### src/rtl/axi_lite_display_bank.sv
// AXI-lite bank of NUM_CH display words with byte-strobed writes, readback and per-channel update pulses; optional DISPLAY_COSIM_EN adds a commit trace port.
// Latency: bvalid/rvalid one cycle after the completing AW+W / AR handshake; display_o and update_o change on the write commit edge.
// Backpressure: one outstanding transaction per direction; readies stay low until bready/rready completes the response.
module axi_lite_display_bank #(
    parameter int                     DATA_WIDTH = 64,
    parameter int                     ADDR_WIDTH = 64,
    parameter int                     NUM_CH     = 4,
    parameter logic [ADDR_WIDTH-1:0]  BASE_ADDR  = '0
) (
    input  logic                           clk,
    input  logic                           rstn,
    input  logic [ADDR_WIDTH-1:0]          awaddr,
    input  logic                           awvalid,
    output logic                           awready,
    input  logic [DATA_WIDTH-1:0]          wdata,
    input  logic [DATA_WIDTH/8-1:0]        wstrb,
    input  logic                           wvalid,
    output logic                           wready,
    output logic [1:0]                     bresp,
    output logic                           bvalid,
    input  logic                           bready,
    input  logic [ADDR_WIDTH-1:0]          araddr,
    input  logic                           arvalid,
    output logic                           arready,
    output logic [DATA_WIDTH-1:0]          rdata,
    output logic [1:0]                     rresp,
    output logic                           rvalid,
    input  logic                           rready,
    output logic [NUM_CH*DATA_WIDTH-1:0]   display_o,
    output logic [NUM_CH-1:0]              update_o
`ifdef DISPLAY_COSIM_EN
    ,
    output logic                           cosim_valid,
    output logic [ADDR_WIDTH-1:0]          cosim_addr,
    output logic [DATA_WIDTH-1:0]          cosim_data,
    output logic                           cosim_is_store
`endif
);

    localparam int BPW  = DATA_WIDTH / 8;
    localparam int BSH  = $clog2(BPW);
    localparam int IDXW = (NUM_CH > 1) ? $clog2(NUM_CH) : 1;
    localparam logic [ADDR_WIDTH-1:0] SPAN = ADDR_WIDTH'(NUM_CH * BPW);
    localparam logic [1:0] RESP_OKAY   = 2'b00;
    localparam logic [1:0] RESP_SLVERR = 2'b10;

    typedef enum logic {W_IDLE, W_RESP} w_state_e;
    typedef enum logic {R_IDLE, R_DATA} r_state_e;

    function automatic logic addr_in_range(input logic [ADDR_WIDTH-1:0] a);
        logic [ADDR_WIDTH-1:0] off;
        off = a - BASE_ADDR;
        return off < SPAN;
    endfunction

    // Truncating the shifted offset yields the channel index for power-of-2 NUM_CH.
    function automatic logic [IDXW-1:0] addr_index(input logic [ADDR_WIDTH-1:0] a);
        logic [ADDR_WIDTH-1:0] off;
        off = (a - BASE_ADDR) >> BSH;
        return off[IDXW-1:0];
    endfunction

    w_state_e                w_state_q, w_state_d;
    r_state_e                r_state_q, r_state_d;
    logic                    aw_lat_q, aw_lat_d;
    logic                    w_lat_q, w_lat_d;
    logic [ADDR_WIDTH-1:0]   awaddr_q, awaddr_d;
    logic [DATA_WIDTH-1:0]   wdata_q, wdata_d;
    logic [BPW-1:0]          wstrb_q, wstrb_d;
    logic                    bvalid_q, bvalid_d;
    logic [1:0]              bresp_q, bresp_d;
    logic [NUM_CH-1:0]       upd_q, upd_d;
    logic [DATA_WIDTH-1:0]   ch_q [NUM_CH];
    logic [DATA_WIDTH-1:0]   ch_d [NUM_CH];
    logic                    rvalid_q, rvalid_d;
    logic [1:0]              rresp_q, rresp_d;
    logic [DATA_WIDTH-1:0]   rdata_q, rdata_d;

    logic                    aw_hs, w_hs, ar_hs, commit;
    logic [ADDR_WIDTH-1:0]   w_addr;
    logic [DATA_WIDTH-1:0]   w_data;
    logic [BPW-1:0]          w_strb;
    logic                    w_ok, r_ok;
    logic [IDXW-1:0]         w_idx, r_idx;
    logic [DATA_WIDTH-1:0]   w_merged;

    assign awready = (w_state_q == W_IDLE) && !aw_lat_q;
    assign wready  = (w_state_q == W_IDLE) && !w_lat_q;
    assign arready = (r_state_q == R_IDLE);
    assign aw_hs   = awvalid && awready;
    assign w_hs    = wvalid && wready;
    assign ar_hs   = arvalid && arready;

    // A half that arrives this cycle is used directly so the commit lands on its handshake edge.
    assign w_addr  = aw_lat_q ? awaddr_q : awaddr;
    assign w_data  = w_lat_q  ? wdata_q  : wdata;
    assign w_strb  = w_lat_q  ? wstrb_q  : wstrb;
    assign commit  = (aw_lat_q || aw_hs) && (w_lat_q || w_hs);
    assign w_ok    = addr_in_range(w_addr);
    assign w_idx   = addr_index(w_addr);
    assign r_ok    = addr_in_range(araddr);
    assign r_idx   = addr_index(araddr);

    always_comb begin
        w_merged = ch_q[w_idx];
        for (int j = 0; j < BPW; j++) begin
            if (w_strb[j]) begin
                w_merged[j*8 +: 8] = w_data[j*8 +: 8];
            end
        end
    end

    always_comb begin
        w_state_d = w_state_q;
        aw_lat_d  = aw_lat_q;
        w_lat_d   = w_lat_q;
        awaddr_d  = awaddr_q;
        wdata_d   = wdata_q;
        wstrb_d   = wstrb_q;
        bvalid_d  = bvalid_q;
        bresp_d   = bresp_q;
        upd_d     = '0;
        for (int i = 0; i < NUM_CH; i++) begin
            ch_d[i] = ch_q[i];
        end
        if (w_state_q == W_IDLE) begin
            if (commit) begin
                aw_lat_d  = 1'b0;
                w_lat_d   = 1'b0;
                bvalid_d  = 1'b1;
                bresp_d   = w_ok ? RESP_OKAY : RESP_SLVERR;
                w_state_d = W_RESP;
                if (w_ok) begin
                    ch_d[w_idx]  = w_merged;
                    upd_d[w_idx] = 1'b1;
                end
            end else begin
                if (aw_hs) begin
                    aw_lat_d = 1'b1;
                    awaddr_d = awaddr;
                end
                if (w_hs) begin
                    w_lat_d = 1'b1;
                    wdata_d = wdata;
                    wstrb_d = wstrb;
                end
            end
        end else if (bready) begin
            bvalid_d  = 1'b0;
            w_state_d = W_IDLE;
        end
    end

    // Reads sample ch_q, so a same-edge write commit is not visible to them.
    always_comb begin
        r_state_d = r_state_q;
        rvalid_d  = rvalid_q;
        rresp_d   = rresp_q;
        rdata_d   = rdata_q;
        if (r_state_q == R_IDLE) begin
            if (ar_hs) begin
                rvalid_d  = 1'b1;
                rresp_d   = r_ok ? RESP_OKAY : RESP_SLVERR;
                rdata_d   = r_ok ? ch_q[r_idx] : '0;
                r_state_d = R_DATA;
            end
        end else if (rready) begin
            rvalid_d  = 1'b0;
            r_state_d = R_IDLE;
        end
    end

    always_ff @(posedge clk or negedge rstn) begin
        if (!rstn) begin
            w_state_q <= W_IDLE;
            r_state_q <= R_IDLE;
            aw_lat_q  <= 1'b0;
            w_lat_q   <= 1'b0;
            awaddr_q  <= '0;
            wdata_q   <= '0;
            wstrb_q   <= '0;
            bvalid_q  <= 1'b0;
            bresp_q   <= RESP_OKAY;
            upd_q     <= '0;
            rvalid_q  <= 1'b0;
            rresp_q   <= RESP_OKAY;
            rdata_q   <= '0;
            for (int i = 0; i < NUM_CH; i++) begin
                ch_q[i] <= '0;
            end
        end else begin
            w_state_q <= w_state_d;
            r_state_q <= r_state_d;
            aw_lat_q  <= aw_lat_d;
            w_lat_q   <= w_lat_d;
            awaddr_q  <= awaddr_d;
            wdata_q   <= wdata_d;
            wstrb_q   <= wstrb_d;
            bvalid_q  <= bvalid_d;
            bresp_q   <= bresp_d;
            upd_q     <= upd_d;
            rvalid_q  <= rvalid_d;
            rresp_q   <= rresp_d;
            rdata_q   <= rdata_d;
            for (int i = 0; i < NUM_CH; i++) begin
                ch_q[i] <= ch_d[i];
            end
        end
    end

    assign bvalid   = bvalid_q;
    assign bresp    = bresp_q;
    assign rvalid   = rvalid_q;
    assign rresp    = rresp_q;
    assign rdata    = rdata_q;
    assign update_o = upd_q;

    for (genvar i = 0; i < NUM_CH; i++) begin : g_disp
        assign display_o[i*DATA_WIDTH +: DATA_WIDTH] = ch_q[i];
    end

`ifdef DISPLAY_COSIM_EN
    logic                   cv_q, cv_d;
    logic                   cst_q, cst_d;
    logic [ADDR_WIDTH-1:0]  ca_q, ca_d;
    logic [DATA_WIDTH-1:0]  cd_q, cd_d;

    // A single trace slot: a write commit wins over a read issued on the same edge.
    always_comb begin
        cv_d  = 1'b0;
        cst_d = cst_q;
        ca_d  = ca_q;
        cd_d  = cd_q;
        if (commit) begin
            cv_d  = 1'b1;
            cst_d = 1'b1;
            ca_d  = w_addr;
            cd_d  = w_ok ? w_merged : w_data;
        end else if (ar_hs) begin
            cv_d  = 1'b1;
            cst_d = 1'b0;
            ca_d  = araddr;
            cd_d  = rdata_d;
        end
    end

    always_ff @(posedge clk or negedge rstn) begin
        if (!rstn) begin
            cv_q  <= 1'b0;
            cst_q <= 1'b0;
            ca_q  <= '0;
            cd_q  <= '0;
        end else begin
            cv_q  <= cv_d;
            cst_q <= cst_d;
            ca_q  <= ca_d;
            cd_q  <= cd_d;
        end
    end

    assign cosim_valid    = cv_q;
    assign cosim_is_store = cst_q;
    assign cosim_addr     = ca_q;
    assign cosim_data     = cd_q;
`endif

endmodule

### config.mk
export PLATFORM = asap7
export DESIGN_NAME = axi_lite_display_bank
export DESIGN_NICKNAME = d
export VERILOG_FILES = /design/src/rtl/axi_lite_display_bank.sv
export SDC_FILE = /design/constraint.sdc
export NUM_CORES = 1
export LEC_CHECK = 0
export BUFFER_PORTS_ARGS = -buffer_cell BUFx4_ASAP7_75t_R
export CAP_MARGIN = 20
export CORE_ASPECT_RATIO = 1.5
export CORE_MARGIN = 0.75
export CORE_UTILIZATION = 60
export CORNER = BC
export CTS_CLUSTER_SIZE = 16
export DETAILED_ROUTE_END_ITERATION = 8
export HOLD_SLACK_MARGIN = 6.0
export PLACE_DENSITY_LB_ADDON = 0.25
export SLEW_MARGIN = 25
export SYNTH_ARGS = -nofsm -noshare
export SYNTH_HDL_FRONTEND = slang
export SYNTH_SLANG_ARGS = --single-unit
### constraint.sdc
# times in ps, capacitances in fF
create_clock -name clk -period 460 [get_ports clk]
set_input_delay 46 -clock clk [delete_from_list [all_inputs] [get_ports clk]]
set_output_delay 46 -clock clk [all_outputs]
set_load 2 [all_outputs]
# After elaboration in Yosys (flattened, before gate mapping)
# Cells that the tools add are included.
# word_totals
regBits	470
latchBits	0
ramBits	0
romBits	0
in_bits	207
out_inout_bits	333
elab_cells	100
memories	0
# classes
add_sub_neg	0
multipliers	0
div_mod_pow	0
order_cmp	7
eq_ne	2
n_shift	0
mux	44
n_bitwise	5
n_reduce_logical	25
# op_table
operator	count
64-bit 2-to-1 mux	8
64-bit binary-select mux with 2-bit select	2
256-bit bitwise mux	1
64-bit demux with 2-bit select	1
64-bit by 6-bit < comparator with 1-bit output, second input constant	2
8-bit 2-to-1 mux	9
1-bit 2-to-1 mux	17
4-bit 2-to-1 mux	3
2-bit AND reduction	6
3-bit AND reduction	3
1-bit logical AND	8
2-bit nonzero test	4
3-bit greater-or-equal comparator, second input constant	2
2-bit NOT with 3-bit output	2
2-bit 2-to-1 mux	2
2-bit != test, second input constant	2
2-bit by 3-bit < comparator with 1-bit output, second input constant	1
3-bit by 1-bit < comparator with 1-bit output, second input constant	1
1-bit NOT	3
1-bit demux with 2-bit select	1
2-bit by 1-bit greater-or-equal comparator with 1-bit output, second input constant	1
1-bit logical NOT	2
1-bit logical OR	2

# Logic depth before layout (Yosys ltp)
# Gate-level depths: netlist of run 1.
# depth
word_depth	8
mapped_depth	10
mapped_depth_nobuf	6

# Worst setup path after synthesis of run 1
# No wires, ideal clock.
# synth_timing
path_kind	reg2reg
startpoint	register aw_lat_q
endpoint	register ch_q, in the netlist display_o[10]
setup_ps	14.7
t_arrival_ps	228.9
t_required_ps	445.3
slack_ps	216.5
path_stages_with_launch	10
n_path_buf	3
period_less_slack_ps	243.5
path_cell_list	DFFASRHQNx1 -> INVx2 -> BUFx3 -> AND3x1 -> AND5x2 -> OA211x2 -> BUFx4f -> BUFx3 -> AO21x1 -> OA21x2
# synth_via
elab_chain_len	7
word_cells_on_any_way	19
classes_between	3 x order compare; 8 x mux; 1 x bitwise; 7 x reduce/logical
# synth_lines
element	line_no	text
from (decl)	65	logic aw_lat_q, aw_lat_d;
from (signal assigned)	194	aw_lat_q <= aw_lat_d;
parallel branches: the longest is 7 deep, another holds 64-bit by 6-bit < comparator with 1-bit output	-	
to (signal, indexed assignment)	206	ch_q[i] <= ch_d[i];
to (decl)	73	logic [DATA_WIDTH-1:0] ch_q [NUM_CH];
# Several ways; the timed one is not identified. The select of a mux whose other input is x is not followed.
# A chain may end at the register's enable or synchronous reset.

# Worst setup path after layout of run 1
# layout_timing
startpoint	register aw_lat_q
endpoint	register ch_q, in the netlist display_o[48]
# The elaborated chain is that of the path after synthesis.

==> results_dict.tcl, run 1 <==
set metrics [dict create \
    run_status "finished clean" \
    grt_pass1_vias 29600 \
    max_freq_mhz 2300 \
    drc_errors 0 \
    stdcell_count 4049 \
    clk_root_buffer_cell "BUFx8" \
    wl_per_cell_um 2.81 \
    grt-ovfl-total 0 \
    synth_xor_area_frac 0 \
    criticalPathCategory "flop to flop" \
    synth_fa_ha_area_frac 0 \
    tns_ps 0 \
    ant_nets 0 \
    via_per_inst 8.11 \
    fin_skew_ps 8.13 \
    clkSlewWorstSetupHoldPaths_ps 12 \
    place_congestion 0.622 \
    drive_gt1_frac 0.351 \
    critPathCaptureType "flop" \
    synth_comb_area_leader "compound AO/OA/AOI/OAI gates" \
    relSlewSlack 0.209 \
    grt_pass1_wl_um 16800 \
    hold_ws_ps 8.64 \
    portBuffers 531 \
    syn_area_per_cell_um2 0.139 \
    syn_area_um2 380 \
    io_pins 540 \
    period_share 0.945 \
    path_max_fanout 105 \
    firstDrtPassIters 6 \
    clock_sinks 465 \
    dp.cells 3767 \
    ys_seq_area_frac 0.464 \
    peakVddDrop_uv 6410 \
    yosysTopAreaCell "DFFASRHQNx1" \
    nets 4028 \
    setup_viol 0 \
    rsz0062_at_grt "false" \
    core_area_um2 626 \
    dp_hpwl_um 7180 \
    n_antenna_cell 0 \
    drt-total-wl_um 11400 \
    synth-simple-area-share 0.103 \
    drtIter0Drc 877 \
    cp-start-kind "flop" \
    power.density_nw_per_um2 9070 \
    layout_min_cycle_time_ps 435 \
    yosys.cell_types.count 34 \
    area_growth_pct 25.6 \
    hold_path_class "primary input to flop" \
    start_util 0.606 \
    netlist_instances 2732 \
    synth_top_area_share 0.464 \
    final_common_cell "AO21x1" \
    cp.arrival_ps 487 \
    clk_latency_ps 71 \
    netlist_top_cells_area "DFFASRHQNx1, AO21x1, OA21x2, OA211x2, NOR2x1" \
    p_total_mw 4.32 \
    leakagePower_nw 274 \
    synth-seq-cells 465 \
    die-area_um2 712 \
    track_usage 0.188 \
    critPathRequiredTime_ps 512 \
    yosys_warnings 1 \
    grt_max_degree 165 \
    finalMaxSlewViolations 0 \
    post_cts_resized 0 \
    final_cell_mix "AO21x1, BUFx4, DFFASRHQNx1, TIEHIx1, INVx1" \
    die_y_um 32.3 \
    die_w_um 22.0 \
    synth_compound_gate_area_share 0.341 \
    cts.htree.levels 2 \
    rows 113 \
    dr_total_vias 32900 \
    maxCapViolCount 0 \
    tightest_slew_ps 253 \
    clk_path_buf_depth 3 \
    numCtsBuffers 35 \
    cts_tree "built" \
    finalHoldViolCount 0 \
]
[cells in the mapped netlist, drive strengths merged]
library cell / number
AND2: 6
AND3: 6
AND4: 17
AND5: 5
AO21: 584
AO22: 65
AO221: 1
AO32: 5
AOI21: 65
AOI211: 1
AOI22: 65
AOI221: 2
BUF: 232
DFFASRHQN: 465
INV: 343
NAND2: 152
NOR2: 202
NOR3: 4
OA21: 268
OA211: 196
OA31: 1
OAI21: 10
OR2: 1
OR3: 5
OR4: 18
OR5: 11
TIEHI: 1
TIELO: 1
[per-stage QoR]
stage / utilization / setup slack [ps] / area, um^2
6_report: 0.761 / 25.3 / 477
5_1_grt: 0.761 / 41.1 / 477
4_1_cts: 0.758 / 97.3 / 475
3_5_place_dp: 0.714 / 100 / 447
3_3_place_gp: 0.714 / 104 / 447
2_1_floorplan: - / 216 / 400
[cell type report]
type | count | area, um^2
tie cells | 467 | 20.4
fillers | 2823 | 149
inverters | 343 | 15.0
clock buffers | 38 | 11.2
flip-flops and latches | 465 | 176
multi-input cells | 1690 | 169
well taps | 226 | 6.59
clock inverters | 1 | 0.190
repair buffers | 819 | 78.3
[worst paths after layout]
check | start | end | slack [ps] | cells after the start
max | aw_lat_q | display_o[48] | 25 | 8
min | wdata[27] | wdata_q[27] | 9 | 3
min in group asynchronous | rstn | display_o[112] | 17 | 4
max in group asynchronous | rstn | wdata_q[52] | 279 | 6
max reg2reg | aw_lat_q | display_o[48] | 25 | 8
min reg2reg | rresp[1] | rresp[1] | 40 | 1
[cells by family (layout without fill, tap and decap cells)]
group | after synthesis | after routing
DFF | 465 | 465
AOI/OAI and AO/OA | 1263 | 1263
buffers and inverters | 575 | 1201
and+or+nand+nor | 427 | 427
other | 2 | 467
[layer usage]
| metal | up-vias | routed length (um) | part of all wire | global-route usage |
|---|---|---|---|---|
| M4 | 443 | 2090 | 0.18 | 0.0579 |
| M5 | 12 | 396 | 0.035 | 0.0412 |
| M1 | 11100 | - | - | - |
| M6 | 0 | 10 | 0.00088 | 0 |
| M3 | 3712 | 6010 | 0.53 | 0.416 |
| M2 | 17600 | 2870 | 0.25 | 0.401 |
| M7 | - | 0 | 0 | 0 |
[critical path: stages, from the launching register on]
cell and delay, ps:
DFFASRHQNx1 80, INVx2 43, AND4x1 27, AO32x1 29, AND4x2 50, BUFx24 32
BUFx16f 22, AO21x1 24, OA21x2 17
[sequential cells by signal, indices dropped and copies added, names as in the netlist, 4 cells and up]
name,cells
wdata_q,64
update_o,4
rdata,64
wstrb_q,8
awaddr_q,61
display_o,256
[power breakdown]
part           internal, mW  total [mW]  switching (mW)
Combinational         0.621        1.52           0.897
Sequential             1.36        1.56           0.196
Clock                 0.687        1.25           0.558
[what timing repair did]
| action | in CTS | in global routing |
|---|---|---|
| hold buffers | 227 | 13 |
| hold endpoints to repair | 231 | 18 |
| setup buffers | 0 | 0 |
Power figures use the tool's default switching activity.
==> run 2, diff against run 1 <==
--- a/config.mk
+++ b/config.mk
@@ -8,12 +8,12 @@
 export BUFFER_PORTS_ARGS = -buffer_cell BUFx4_ASAP7_75t_R
 export CAP_MARGIN = 20
 export CORE_ASPECT_RATIO = 1.5
-export CORE_MARGIN = 0.75
+export CORE_MARGIN = 1
 export CORE_UTILIZATION = 60
 export CORNER = BC
 export CTS_CLUSTER_SIZE = 16
 export DETAILED_ROUTE_END_ITERATION = 8
-export HOLD_SLACK_MARGIN = 6.0
+export HOLD_SLACK_MARGIN = 15.0
 export PLACE_DENSITY_LB_ADDON = 0.25
 export SLEW_MARGIN = 25
 export SYNTH_ARGS = -nofsm -noshare
==> results_dict.tcl, run 2 (synthesis results as in run 1) <==
set metrics [dict create \
    busiest_layer "M3" \
    tightest_slew_ps 251 \
    m4_usage 0.0618 \
    period_share 0.836 \
    cts_setup_buffers 0 \
    clkPwrFrac 0.285 \
    tns_ps 0 \
    relSlewSlack 0.217 \
    dp_hpwl_um 7190 \
    globalRoutem3Util 0.412 \
    grt_pass1_wl_um 17400 \
    rows 113 \
    nets 4085 \
    critPathCaptureType "flop" \
    run_status "finished clean" \
    firstDrtPassIters 4 \
    clock_sinks 465 \
    max_freq_mhz 2600 \
    drc_errors 0 \
    final_cell_mix "AO21x1, BUFx4, DFFASRHQNx1, TIEHIx1, INVx1" \
    power_switching_mw 1.68 \
    path_max_fanout 92 \
    track_usage 0.186 \
    leakagePower_nw 274 \
    portBuffers 531 \
    rsz0062_at_grt "false" \
    grt-ovfl-total 0 \
    p_int_mw 2.71 \
    n_antenna_cell 0 \
    grt_pass1_vias 30400 \
    drive_gt1_frac 0.361 \
    drt-total-wl_um 11800 \
    largest_register_ff_count 256 \
    hold_buffers 299 \
    finalMaxSlewViolations 0 \
    criticalPathCategory "flop to flop" \
    cp.arrival_ps 438 \
    die_y_um 32.8 \
    wl_m2_um 2990 \
    dp_slack_ps 115 \
    numCtsBuffers 35 \
    clk_path_buf_depth 3 \
    dr_total_vias 33500 \
    final_common_cell "AO21x1" \
    area_growth_pct 26.3 \
    finalHoldViolCount 0 \
    m2_usage 0.396 \
    final_cell_area_um2 480 \
    hold_path_class "primary input to flop" \
    die_w_um 22.5 \
    cts_tree "built" \
    drtIter0Drc 1005 \
    dp.cells 3768 \
    comb_power_share 0.361 \
    clkSlewWorstSetupHoldPaths_ps 16 \
    peakVddDrop_uv 5900 \
    start_util 0.608 \
    ant_nets 0 \
    switching_share 0.382 \
    place_congestion 0.604 \
    power.density_nw_per_um2 9150 \
    io_pins 540 \
    stdcell_count 4106 \
    layout_min_cycle_time_ps 384 \
    via_per_inst 8.17 \
    maxCapViolCount 0 \
    grt_max_degree 101 \
    clk_root_buffer_cell "BUFx8" \
    critPathRequiredTime_ps 513 \
    wl_per_cell_um 2.87 \
    setup_viol 0 \
    finalWorstSetupSlack_ps 75.6 \
    cp-start-kind "flop" \
    route.m3.wl_um 6150 \
    fin_skew_ps 8.92 \
    routed-wl-m4_um 2230 \
    core_area_um2 624 \
    seqPwrFrac 0.354 \
    cts.htree.levels 2 \
    clk_latency_ps 72 \
    hold_ws_ps 16.8 \
    postPlaceCellArea_um2 446 \
    die-area_um2 739 \
]
## run 2: changes by cell type in the layout (fill, tap and decap cells not counted)
cell     before  now
BUFx8         5    6
BUFx3        23   31
BUFx24        1    0
BUFx6f       21   15
BUFx2       241  299
BUFx16f      35   32
## run 2: worst paths after layout
kind | from | endpoint | slack, ps | cells after the start
hold / removal | wdata[40] | wdata_q[40] | 17 | 5
setup / recovery | aw_lat_q | display_o[117] | 76 | 8
max in group asynchronous | rstn | display_o[137] | 296 | 5
min in group asynchronous | rstn | display_o[114] | 20 | 4
setup reg to reg | aw_lat_q | display_o[117] | 76 | 8
hold reg to reg | rresp[1] | rresp[1] | 40 | 1
## run 2: layer usage
metal / vias up / share of wire
M7: - / 0
M6: 0 / 0.00076
M5: 6 / 0.035
M4: 475 / 0.19
M3: 4084 / 0.52
M2: 17800 / 0.25
M1: 11200 / -
## run 2: area by class of cell
class / count / area [um^2]
Sequential cell: 465 / 176
Tap cell: 226 / 6.59
Fill cell: 2678 / 145
Timing Repair Buffer: 876 / 81.1
Clock buffer: 38 / 11.2
Multi-Input combinational cell: 1690 / 169
Clock inverter: 1 / 0.190
Tie cell: 467 / 20.4
Inverter: 343 / 15.0
## run 2: power groups by stage
stage,Sequential [mW],Combinational (mW),Clock (mW)
detailed placement,1.56,1.43,0
global route,1.56,1.63,1.28
CTS,1.54,1.53,1.24
floorplan,1.54,1.20,0
global placement,1.56,1.40,0
finish,1.56,1.58,1.25
## run 2: worst max-delay path, stage by stage, from the launching register on
cell	delay (ps)
DFFASRHQNx1	38
BUFx3	26
INVx2	27
AND4x1	26
AO32x1	29
AND4x2	64
BUFx6f	30
AO21x1	24
OA21x2	17
## run 2: metrics by stage
stage,util,total power [mW]
CTS,0.768,4.32
detailed placement,0.715,2.99
global route,0.768,4.47
global placement,0.715,2.96
finish,0.768,4.39
floorplan,-,2.75
